===== src/rtl/rr_arb_2to1.sv =====
// ----------------------------------------------------------------------------
// rr_arb_2to1
//   Upstream/select stage for the 2:1 mux datapath. Two valid/ready requesters
//   are arbitrated round-robin. The winning word is registered into a single
//   output slot. sel_o is the matching select for the downstream mux
//   (0 = a, 1 = b). Each input also has a saturating counter of accepted words.
//
// Parameters
//   WIDTH  data width of the a/b/y words
//   CNT_W  width of each saturating grant counter
//
// Ports
//   clk        rising-edge clock
//   reset      synchronous, active-high reset
//   a_valid_i  requester A has a word        a_data_i  requester A word
//   a_ready_o  A word accepted this cycle
//   b_valid_i  requester B has a word        b_data_i  requester B word
//   b_ready_o  B word accepted this cycle
//   y_valid_o  output slot holds a word      y_data_o  registered winning word
//   y_ready_i  consumer takes y_data_o this cycle
//   sel_o      source of y_data_o (0 = a, 1 = b)
//   a_cnt_o    accepted-A count, saturating
//   b_cnt_o    accepted-B count, saturating
// ----------------------------------------------------------------------------
module rr_arb_2to1 #(
    parameter int WIDTH = 8,
    parameter int CNT_W = 8
) (
    input  logic             clk,
    input  logic             reset,
    input  logic             a_valid_i,
    input  logic [WIDTH-1:0] a_data_i,
    output logic             a_ready_o,
    input  logic             b_valid_i,
    input  logic [WIDTH-1:0] b_data_i,
    output logic             b_ready_o,
    output logic             y_valid_o,
    output logic [WIDTH-1:0] y_data_o,
    input  logic             y_ready_i,
    output logic             sel_o,
    output logic [CNT_W-1:0] a_cnt_o,
    output logic [CNT_W-1:0] b_cnt_o
);

    // The state encoding is the output-valid flag itself.
    typedef enum logic {
        ST_EMPTY = 1'b0,
        ST_FULL  = 1'b1
    } state_t;

    state_t           r_state;
    logic             r_last;     // 1: B had the last grant, so A wins the next tie
    logic [WIDTH-1:0] r_data;
    logic             r_sel;

    logic             w_load;
    logic             w_any;
    logic             w_grant_a;
    logic             w_grant_b;
    logic [1:0]       w_acc;      // [0] = A accepted, [1] = B accepted

    // The slot can take a new word when it is empty or being drained this cycle.
    assign w_load    = (r_state == ST_EMPTY) | y_ready_i;
    assign w_any     = a_valid_i | b_valid_i;
    assign w_grant_b = b_valid_i & (~a_valid_i | ~r_last);
    assign w_grant_a = a_valid_i & ~w_grant_b;

    // Readys are forced low while reset is asserted so nothing is accepted
    // in a cycle whose state update is discarded.
    assign a_ready_o = ~reset & w_load & w_grant_a;
    assign b_ready_o = ~reset & w_load & w_grant_b;
    assign w_acc     = {b_ready_o, a_ready_o};

    always_ff @(posedge clk) begin
        if (reset) begin
            r_state <= ST_EMPTY;
            r_data  <= '0;
            r_sel   <= 1'b0;
            r_last  <= 1'b1;
        end else if (w_load) begin
            if (w_any) begin
                r_state <= ST_FULL;
                r_data  <= w_grant_b ? b_data_i : a_data_i;
                r_sel   <= w_grant_b;
                r_last  <= w_grant_b;
            end else begin
                // Data and select are left as-is; they are don't-care while empty.
                r_state <= ST_EMPTY;
            end
        end
    end

    // One saturating counter per requester.
    genvar gi;
    generate
        for (gi = 0; gi < 2; gi++) begin : g_cnt
            logic [CNT_W-1:0] r_cnt;

            always_ff @(posedge clk) begin
                if (reset) begin
                    r_cnt <= '0;
                end else if (w_acc[gi] && (r_cnt != {CNT_W{1'b1}})) begin
                    r_cnt <= r_cnt + CNT_W'(1);
                end
            end
        end
    endgenerate

    assign y_valid_o = (r_state == ST_FULL);
    assign y_data_o  = r_data;
    assign sel_o     = r_sel;
    assign a_cnt_o   = g_cnt[0].r_cnt;
    assign b_cnt_o   = g_cnt[1].r_cnt;

endmodule

===== config.mk =====
export PLATFORM = asap7
export DESIGN_NAME = rr_arb_2to1
export DESIGN_NICKNAME = d
export VERILOG_FILES = /design/src/rtl/rr_arb_2to1.sv
export SDC_FILE = /design/constraint.sdc
export NUM_CORES = 1
export LEC_CHECK = 0
export ABC_CLOCK_PERIOD_IN_PS = 260
export BUFFER_PORTS_ARGS = -buffer_cell BUFx2_ASAP7_75t_R
export CAP_MARGIN = 20
export CELL_PAD_IN_SITES_DETAIL_PLACEMENT = 1
export CELL_PAD_IN_SITES_GLOBAL_PLACEMENT = 1
export CORE_MARGIN = 1
export CORE_UTILIZATION = 39
export CORNER = TC
export DETAILED_ROUTE_END_ITERATION = 7
export GPL_TIMING_DRIVEN = 0
export MAX_ROUTING_LAYER = M5
export PLACE_DENSITY = 0.84
export SKIP_CTS_REPAIR_TIMING = 1
export SLEW_MARGIN = 5
export SYNTH_ARGS = -nofsm -noshare
export SYNTH_HDL_FRONTEND = slang
export SYNTH_SLANG_ARGS = --single-unit

===== constraint.sdc =====
# times in ps, capacitances in fF
create_clock -name clk -period 260 [get_ports clk]
set_input_delay 0 -clock clk [delete_from_list [all_inputs] [get_ports clk]]
set_output_delay 0 -clock clk [all_outputs]
set_load 3 [all_outputs]

==> results.md, run 1 <==
Clocking:
- The level count of the clock H-tree is 1.
- The clock sink count is 27.
- In this run the deepest clock path goes through 2 buffers.
- Clock tree synthesis inserted a total of 3 buffers.
- After clock tree synthesis, the clock-pin slew on the worst setup and hold paths is 50 ps.
- The later pin in the worst-skew pair is clocked with a latency of about 54 ps.
- TritonCTS built the clock tree.
- The root buffer cell chosen for the clock tree is BUFx2_ASAP7_75t_R.

Global routing:
- The largest net degree at the start of global routing is 17.
- The wire length of the first global-routing pass is 714 um.
- After global routing the overflow that remains totals 0.
- The number of global-route vias before repair is around 1600.
- For this run, the total global-route usage over all layers was measured as 8.05%.

Route:
- The final layout contains routed wiring with a total length of 448 um.
- In the detailed route, the total length drawn on M3 is 214 um.
- After detailed routing, the number of remaining DRC violations is 0.
- Dividing the detail-routed wire length by the instance count gives 1.54 um.
- In the routed layout, each cell is associated on average with a via count of 5.91.
- The total routed wire length on the M2 layer is 184 um.
- For this block, the initial DRC count from the detailed router was between 50 and 60.
- The final route contains roughly 1700 vias.
- The detailed-routed wire length on M4 is 26 um.
- In this run the remaining antenna-violating nets after routing total 0.
- The first-pass iteration count of the detailed router is 3.

Die:
- The core region area is 50.8 sq um.
- The cell row count is 26.
- The die covers 86.7 sq um.
- The height of the die is 9.31 um.
- The initial standard-cell utilization of the core is 41.0%.
- The count of boundary I/O pins is 49.
- The die width is 9.31 um.

Yosys:
- The area of the mapped netlist is 20.8 sq um.
- When the netlist entered floorplanning its net count stood at approximately 190.
- Of all cell types, the one taking the most synthesized area is DFFHQNx1_ASAP7_75t_R.
- A synthesized cell averages 0.122 sq um.
- Counting every instance in the synthesized netlist gives about 170.
- The proportion of synthesized chip area in sequential cells is a little under two fifths.
- Counting distinct cell types in the post-synthesis netlist gives 30.
- The area share of the largest cell type after synthesis is ~38%.
- Counting flops and latches in the post-synthesis netlist gives 27.
- By area the synthesized netlist is led by DFFHQNx1_ASAP7_75t_R, OA211x2_ASAP7_75t_R, INVx1_ASAP7_75t_R, AO21x1_ASAP7_75t_R, NAND2x1_ASAP7_75t_R.
- The Yosys warning count is 1.

Pwr:
- The switching power is 0.0000728 W.
- Cell internal power was estimated by the tool at roughly 0.00021 W.
- The worst-case IR drop observed on VDD is about 3.2 mV.
- In this run the static leakage power is 24.1 nW.
- Dividing total power by cell area gives a power density of 10100 mW/mm^2.
- Sequential cells burn 47.9% of the power.
- Combinational logic is responsible for between 10% and 20% of the overall power.
- The clock network accounts for 32.2% of the total power.
- The switching share of total power is between 20% and 30%.

Layout:
- In the layout the commonest cells are BUFx2_ASAP7_75t_R, INVx1_ASAP7_75t_R, DFFHQNx1_ASAP7_75t_R, OA211x2_ASAP7_75t_R, AO21x1_ASAP7_75t_R.
- The filler cells instantiated in the layout total 384.
- For this run, the post-layout net count is 260.
- The number of inserted diodes is 0.
- The share of post-route cells with drive strength above 1 is 44.5%.
- Compared with the post-synthesis result, the final layout area differs by 32.5%.
- The library cell used most frequently in the layout, excluding fill and tap cells, is BUFx2_ASAP7_75t_R.

Place:
- The count of input and output buffers is 48.
- The routability-driven placement congestion ratio is roughly 0.56.
- The placed wire-length estimate is between 300 and 400 um.

STA:
- In this run the tightest slew margin relative to its limit is between 70% and 80%.
- The final count of negative-setup-slack endpoints is 0.
- The final number of hold-violating endpoints came to 0.
- The smallest clock period supported by the final layout is computed as about 250 ps.
- The total negative slack is 0 ps.
- The maximum achievable frequency is 3950 MHz.
- Setup repair after global routing left no endpoint under its margin.
- Dividing the final minimum period by the clock period gives 97.4%.
- The clock skew after layout is just over 6 ps.
- The final count of pins violating max slew is 0.
- The transition at the pin with the smallest max-transition slack is 84.7 ps.
- The worst slack on hold paths is 4.67 ps.

Critical path:
- For this run, the slowest stage of the critical path takes 82 ps.
- The worst setup path is launched from a flip-flop.
- The most frequent cell on the critical path is OR5x1_ASAP7_75t_R.
- STA classifies the critical path endpoint as a flip-flop.
- The maximum fanout count along the critical path is 7.
- The cell at the slowest stage of the critical path is DFFHQNx1_ASAP7_75t_R.
- The signal on the critical path passes through OR5x1 -> NOR3x1 -> OR5x1 -> AND3x2.
- The critical path class is reg -> reg.
- STA puts the critical path data required time at 304 ps.
- Data arrives at the worst endpoint at slightly below 300 ps.

Outcome:
- The run finished with clean final reports.

Worst hold path:
- The type of the tightest min-delay check is in -> reg.

Run:
- The tool flagged a number of max-cap violations equal to 0.
-- cells in the mapped netlist (all sizes together) --
| master | n |
|---|---|
| AOI21 | 4 |
| AND2 | 2 |
| AND4 | 2 |
| AO21 | 18 |
| NAND2 | 14 |
| OR2 | 2 |
| AOI211 | 1 |
| OR3 | 6 |
| AND3 | 9 |
| XNOR2 | 1 |
| INV | 34 |
| AO211 | 1 |
| AND5 | 1 |
| NOR2 | 8 |
| BUF | 6 |
| OR4 | 5 |
| OAI22 | 1 |
| OA211 | 17 |
| DFFHQN | 27 |
| OAI21 | 4 |
| OR5 | 2 |
| OA21 | 3 |
| AO31 | 2 |
| NOR3 | 1 |
-- power groups by stage --
stage	clock (W)	combinational, W	sequential (W)
2_1_floorplan	0	0.0000361	0.000139
3_3_place_gp	0	0.0000512	0.000139
3_5_place_dp	0	0.0000514	0.000139
4_1_cts	0.0000915	0.0000516	0.000134
5_1_grt	0.0000941	0.0000584	0.000134
6_report	0.0000898	0.0000555	0.000133
-- stage by stage --
step	instance area [sq um]	setup WS, ps	std cells	power [W]	util [%]
global placement	25.9	12.5	271	0.000190	50.9
detailed placement	25.9	13.6	271	0.000191	50.9
finish	27.6	6.88	290	0.000279	54.4
floorplan	20.8	25.3	171	0.000175	-
CTS	26.5	6.37	275	0.000277	52.2
global route	27.6	1.40	290	0.000287	54.4
-- final cells by class --
cell class	instances	area [sq um]	share of cell area, %
tap	52	1.52	5.49
sequential	27	7.87	28.5
buffer	6	0.554	2.01
inverter	34	1.53	5.54
clock buffer	4	0.656	2.38
timing repair buffer	63	4.61	16.7
multi-input combinational	104	10.9	39.4
-- path summary, 6_finish.rpt --
path | cells past startpoint | from | to | slack, ps
setup / recovery | 4 | b_cnt_o[1] | b_cnt_o[2] | 7
hold / removal | 4 | a_data_i[0] | y_data_o[0] | 5
setup reg to reg | 4 | b_cnt_o[1] | b_cnt_o[2] | 7
hold reg to reg | 1 | a_cnt_o[7] | a_cnt_o[7] | 56
-- worst max-delay path: cells and delay by family, from the launching register on --
family	cells	cell delay, ps
DFF	1	82
and+or+nand+nor	4	161
-- metal layers --
metal  vias up  track usage [%]  share of wire (%)
M7           -                -                  0
M6           0                -                  0
M5           0             1.76                4.9
M4          33             2.48                5.8
M3          69             12.0                 48
M2         896             13.9                 41
M1         717                -                  -
-- registers in the layout (all words and copies together), names as in the netlist --
| register | flops |
|---|---|
| sel_o | 1 |
| y_data_o | 8 |
| a_cnt_o | 8 |
| r_last | 1 |
| b_cnt_o | 8 |
| y_valid_o | 1 |
-- kinds of logic after synthesis --
logic type             Yosys count  synth area share, %
AND/OR/NAND/NOR                 52                 23.3
AO/OA/AOI/OAI                   51                 28.1
buffers and inverters           40                 10.0
flip-flops                      27                 37.8
XOR/XNOR                         1                0.840
Note: power is estimated with default switching activity, not from simulation.
==> run 2: changes to the inputs <==
- HOLD_SLACK_MARGIN: default -> 6.0
- SKIP_LAST_GASP: default -> 1
==> run 2 against run 1 <==
  * Sequential share of layout area shrank 0.52 points
  * Setup slack lost 3.0 ps
  * Utilization grew 1.0 points
  * Clock power grew 1%
  * Critical path type unchanged
  * Largest power group unchanged
  * Highest routed layer unchanged
==> results.md, run 2 (synthesis gave the netlist of run 1 again) <==
Outcome:
- The run finished with clean final reports.

Route:
- For this run, design rule violations remaining after detail routing come to 0.
- Summed over all layers, the routed wires come to 492 um.
- In the detailed route, the total length drawn on M4 is 29 um.
- In this run the top signal layer used is M5.
- The first-pass iteration count of the detailed router is 2.
- Dividing the detail-routed wire length by the instance count gives around 1.7 um.
- After detailed routing, the wire length on M2 is slightly below 200 um.
- The number of vias per cell after detailed routing is between 6 and 7.
- The via count of the routed design is 1807.
- In this run, the number of DRC markers left after iteration 0 of detailed routing was 63.
- The count of nets left with antenna violations once routing finished came out at 0.
- The routed wire length on M3 is about 240 um.

Critical path:
- The endpoint of the most critical register-to-register path is b_cnt_o[2].
- The arrival time of the worst setup path is 300 ps.
- The critical path ends at b_cnt_o[2].
- The number of buffers and inverters on the critical path is 0.
- The critical path class is reg -> reg.
- The cell class contributing the biggest share of worst-path delay is simple AND/OR/NAND/NOR gates.
- The maximum fanout count along the critical path is 7.
- The worst setup path is launched from a flip-flop.
- The most frequent cell on the critical path is OR5x1_ASAP7_75t_R.
- Across all register-to-register paths, the minimum setup slack is 4 ps.
- At the worst endpoint, the required time is 304 ps.
- Tracing the worst setup path back leads to its startpoint at b_cnt_o[1].
- The reg-to-reg startpoint is b_cnt_o[1].
- The nature of the critical path endpoint is a flip-flop.
- Counting buffers and inverters, the worst setup path is 4 cells deep.
- Among all stages on the critical path, the largest delay is contributed by DFFHQNx1_ASAP7_75t_R.
- The signal on the critical path passes through OR5x1 -> NOR3x1 -> OR5x1 -> AND3x2.
- The number of cells on the worst reg-to-reg path is 4.
- In this design, the stage delay of the slowest critical-path cell is 83 ps.

Die:
- The area of the die is 86.7 sq um.
- The die is 9.31 um tall.
- The die width is 9.31 um.
- In this run the standard cell core region covers 50.8 sq um.
- During I/O placement, the number of pins put on the boundary was 49.
- The initial standard-cell utilization of the core is 41.0%.
- Row generation in the floorplan step produced 26 rows.

STA:
- Setup violations remaining at the end of the flow were counted as 0.
- The smallest clock period supported by the final layout is computed as 256 ps.
- The final number of hold-violating endpoints is 0.
- The final critical-path share of the clock period is between 90% and 100%.
- In the final timing run, aggregate negative setup slack is 0 ps.
- In the post-route analysis, the smallest setup slack over all paths is 3.93 ps.
- Setup repair after global routing left no endpoint under its margin.
- Derived from the worst setup path, the maximum achievable clock frequency is just under 4000 MHz.
- In this run the tightest slew margin relative to its limit is 73.7%.
- The clock skew after layout is a little under 7 ps.
- At the pin with the least slew margin, the transition time is 84.2 ps.
- The final count of pins violating max slew is 0.

Layout:
- Across the whole layout, storage elements account for just under 8 sq um.
- The multi-input logic area is 10.9 sq um.
- For this run, the post-layout net count is ~270.
- The post-route netlist has 46.1% of its cells at a drive strength greater than 1.
- The most common cell after layout, fill and taps aside is BUFx2_ASAP7_75t_R.
- The area overhead of the layout relative to synthesis is 35.0%.
- The post-route standard cell area excluding fillers is 28.1 sq um.
- For this run, the share of the core covered by cells in the final layout is 55.4%.
- The number of filler cells placed in the layout is 400.
- In the layout the commonest cells are BUFx2_ASAP7_75t_R, INVx1_ASAP7_75t_R, DFFHQNx1_ASAP7_75t_R, OA211x2_ASAP7_75t_R, AO21x1_ASAP7_75t_R.
- The number of inserted diodes is 0.

Worst hold path:
- The path class of the tightest hold or removal check is in -> reg.

Pwr:
- The maximum resistive drop on vdd is 3.30 mV.
- Dividing total power by cell area gives a power density of 10100 mW/mm^2.
- The leakage power is ~25 nW.

Global routing:
- Summed over all layers, the global routing overflow is 0.
- The number of global-route vias before repair is between 1500 and 2000.
- Entering global routing, the biggest net connects 17 pins.
- Global routing used under 10% of the available tracks across all layers.
- The first global-routing pass estimated around 710 um of wire.

Clocking:
- The buffer depth of the longest clock path is 2.
- The level count of the clock H-tree is 1.
- The clock sink count is 27.
- The clock latency on the worst-skew pair is 56 ps.
- The root buffer cell chosen for the clock tree is BUFx2_ASAP7_75t_R.
- The CTS tree is done.
- The number of clock buffers added by TritonCTS is 3.
- Clock-pin slew was measured on the worst setup and hold paths at 49 ps.

Run:
- The max-capacitance violation count is 0.

Place:
- The placed instance area is 25.9 sq um.
- Once detailed placement completed, the half-perimeter wirelength came to 332 um.
- The routability-driven placement congestion ratio is 0.561.
- The worst slack at placement is 13.6 ps.
- Input and output buffers added on the ports amount to 48.
## run 2: cell types whose count changed in the layout (fill, tap and decap cells not counted), sizes merged
cell | previous run | this run
BUF | 73 | 80
## run 2: layout make-up
cell class | instances | share of cell area (%)
Multi-Input combinational cell | 104 | 38.7
Sequential cell | 27 | 28.0
Tap cell | 52 | 5.39
Inverter | 34 | 5.44
Clock buffer | 4 | 2.33
Buffer | 6 | 1.97
Timing Repair Buffer | 70 | 18.2
## run 2: layer usage
layer  GRT usage (%)  vias to the layer above
M7                 -                        -
M6                 -                        0
M5              1.76                        0
M4              2.48                       33
M3              12.0                      104
M2              13.9                      939
M1                 -                      731
## run 2: how the worst min path moves through the flow
stage,startpoint,endpoint,depth (start not counted)
after floorplan,y_ready_i,y_valid_o,2
after global placement,y_ready_i,y_valid_o,3
after detailed placement,y_ready_i,y_valid_o,3
after CTS,y_ready_i,y_valid_o,3
after global routing,a_data_i[3],y_data_o[3],4
final,a_data_i[3],y_data_o[3],4
## run 2: where the power goes
part           internal, W  total (W)  switching (W)
logic            0.0000288  0.0000580      0.0000291
registers         0.000129   0.000134     0.00000507
clock network    0.0000501  0.0000911      0.0000411
## run 2: through the flow
step,instances,hold WS [ps],power [W]
2_1_floorplan,171,17.0,0.000175
3_3_place_gp,271,42.7,0.000190
3_5_place_dp,271,42.8,0.000191
4_1_cts,275,-26.3,0.000277
5_1_grt,297,5.28,0.000289
6_report,297,6.42,0.000283
## run 2: worst min-delay path: stages
cell and delay, ps:
BUFx2_ASAP7_75t_R 15, BUFx2_ASAP7_75t_R 17, AO21x1_ASAP7_75t_R 19, OA211x2_ASAP7_75t_R 30
==> run 3: changes to the inputs <==
- GPL_TIMING_DRIVEN: 0 -> 1
- HOLD_SLACK_MARGIN: 6.0 -> default
==> run 3 against run 2 <==
  * Sequential power about the same
  * Critical path depth unchanged
  * Largest cell class unchanged
  * Sequential share of layout area increased by 0.53 points
  * Non-clock buffer count decreased by 4
  * First-iteration DRC count decreased by 46%
==> results.md, run 3 (synthesis gave the netlist of run 1 again) <==
Critical path:
- At the worst endpoint, the arrival time is 248 ps.
- STA classifies the critical path startpoint as a flip-flop.
- The setup path with the least slack is of type reg -> out.
- In this run the register-to-register setup slack is 20 ps.
- The depth of the most critical reg-to-reg path is 4.
- The endpoint identified for the worst register-to-register timing path is a_cnt_o[3].
- Along the worst path, the maximum fanout reaches 9.
- The nature of the critical path endpoint is an output pin.
- The startpoint identified for the worst register-to-register timing path is a_cnt_o[1].
- The start point of the critical path is y_valid_o.
- STA puts the critical path data required time at between 200 and 300 ps.

Global routing:
- After global routing, the most crowded layer is M2.
- The M3 track demand over resource in global routing is 12.3%.
- The largest net degree at the start of global routing is 19.
- The M4 global-route usage is 2.58%.
- Global routing used ~8.2% of the available tracks across all layers.
- In the global route stage, M2 resource usage came out at 14.0%.
- The number of global-route vias before repair is 1640.
- Global routing finished with a remaining overflow of 0.
- The first global-routing pass estimated 720 um of wire.

Route:
- After detailed routing, the number of remaining DRC violations is 0.
- For this run, the detailed router's first-pass iteration total came to 4.
- The detailed-route wire length per cell is 1.57 um.
- Summing over every cut layer, the via total after detailed routing is 1731.
- The post-detailed-route count of antenna-violating nets is 0.
- After detailed routing, the number of vias per cell comes to 5.91.
- Summed over all layers, the routed wires come to 459 um.
- The violation count after the first detailed-routing iteration is 34.

Die:
- The die width is 9.31 um.
- The height of the die is 9.31 um.
- The core region area is 50.8 sq um.
- The die covers roughly 87 sq um.
- The count of boundary I/O pins is 49.
- Once the floorplan was initialized, standard cells occupied between 40 and 50% of the core.
- The initialized floorplan defines 26 standard-cell rows.

STA:
- The transition at the pin with the smallest max-transition slack is 115 ps.
- The total negative slack is 0 ps.
- Setup slack on the critical path of the routed design comes to 11.7 ps.
- The final number of hold-violating endpoints is 0.
- The final critical-path share of the clock period is 95.5%.
- Derived from the worst setup path, the maximum achievable clock frequency is about 4000 MHz.
- The clock arrives with between 4 and 5 ps of skew.
- The minimum clock period is 248 ps.
- The relative slew slack is 63.9%.
- Setup violations remaining at the end of the flow were counted as 0.
- The final count of pins violating max slew is 0.
- Setup repair after global routing left no endpoint under its margin.

Layout:
- The library cells used most frequently in the layout, excluding fill and tap cells, are BUFx2_ASAP7_75t_R, INVx1_ASAP7_75t_R, DFFHQNx1_ASAP7_75t_R, OA211x2_ASAP7_75t_R, AO21x1_ASAP7_75t_R.
- The multi-input logic area is 10.9 sq um.
- Registers take 7.87 sq um.
- The share of post-route cells with drive strength above 1 is about 45%.
- The count of nets after finishing is 263.
- Fill cells in the final layout number just under 400.
- Leaving out fill and tap cells, the most frequent cell in the layout is BUFx2_ASAP7_75t_R.
- The number of antenna diodes in the final layout is 0.
- The area overhead of the layout relative to synthesis is 32.5%.

Place:
- The count of buffers added on input and output ports is 48.
- Detailed placement ended at an HPWL of 346 um.
- The routability-driven placement congestion ratio is between 0.5 and 0.6.
- The worst slack at placement is between 20 and 25 ps.

Run:
- The max-capacitance violation count is 0.

Worst hold path:
- The worst hold path begins at reset.
- Counting instances, the worst hold path has a depth of 4.
- The endpoint of the worst hold path is a_cnt_o[4].
- The tightest min-delay check is of the in -> reg type.

Clocking:
- The buffer cell driving the clock tree root is BUFx2_ASAP7_75t_R.
- Counting every sink on the clock net gives 27.
- Clock-pin slew was measured on the worst setup and hold paths at 45 ps.
- The level count of the clock H-tree is 1.
- The CTS buffer count is 3.
- The CTS tree is done.
- The clock latency on the worst-skew pair is 52 ps.
- The clock passes through at most 2 buffers.

Outcome:
- The run finished with clean final reports.

Pwr:
- The leakage power is ~25 nW.
- For this design the ratio of total power to cell area is 9210 mW/mm^2.
- The maximum resistive drop on vdd is 2.82 mV.
[run 3: cell count changes in the layout (fill, tap and decap cells not counted), sizes merged]
| cell | before | now |
|---|---|---|
| BUF | 80 | 76 |
[run 3: layer usage]
layer | wire length [um] | share of wire (%)
M4 | 34 | 7.4
M3 | 217 | 47
M2 | 189 | 41
M5 | 18 | 3.9
M7 | 0 | 0
M6 | 0 | 0
[run 3: final cells by class]
cell class | instances | area share [%]
Multi-Input combinational cell | 104 | 39.4
Timing Repair Buffer | 72 | 19.5
Inverter | 34 | 5.55
Clock buffer | 4 | 1.53
Tap cell | 52 | 5.49
Sequential cell | 27 | 28.5
[run 3: per-stage QoR]
stage	total power (W)	instance area, sq um	util [%]	hold slack [ps]	instances
2_1_floorplan	0.000175	20.8	-	17.0	171
3_3_place_gp	0.000190	26.1	51.3	35.3	274
3_5_place_dp	0.000191	26.1	51.3	36.1	274
4_1_cts	0.000252	26.5	52.2	-27.9	278
5_1_grt	0.000261	27.6	54.3	3.94	293
6_report	0.000254	27.6	54.3	4.10	293
[run 3: worst max-delay path by stage]
stage / end / slack (ps) / cells past startpoint
2_1_floorplan: a_cnt_o[3] / 25 / 5
3_3_place_gp: b_cnt_o[2] / 26 / 4
3_5_place_dp: b_cnt_o[2] / 22 / 4
4_1_cts: b_ready_o / 11 / 4
5_1_grt: b_ready_o / 2 / 4
6_report: b_ready_o / 12 / 4
[run 3: power breakdown]
| part | switching [W] | leakage [nW] | internal, W |
|---|---|---|---|
| sequential | 0.00000433 | 6.01 | 0.000129 |
| combinational | 0.0000288 | 18.1 | 0.0000273 |
| clock | 0.0000370 | 0.512 | 0.0000281 |
| total | 0.0000701 | 24.6 | 0.000184 |
[run 3: critical path, cell delays in order (launching register included)]
cell                  delay [ps]
DFFHQNx1_ASAP7_75t_R          80
OAI21x1_ASAP7_75t_R           29
AO211x2_ASAP7_75t_R           42
INVx4_ASAP7_75t_R             17
BUFx2_ASAP7_75t_R             27
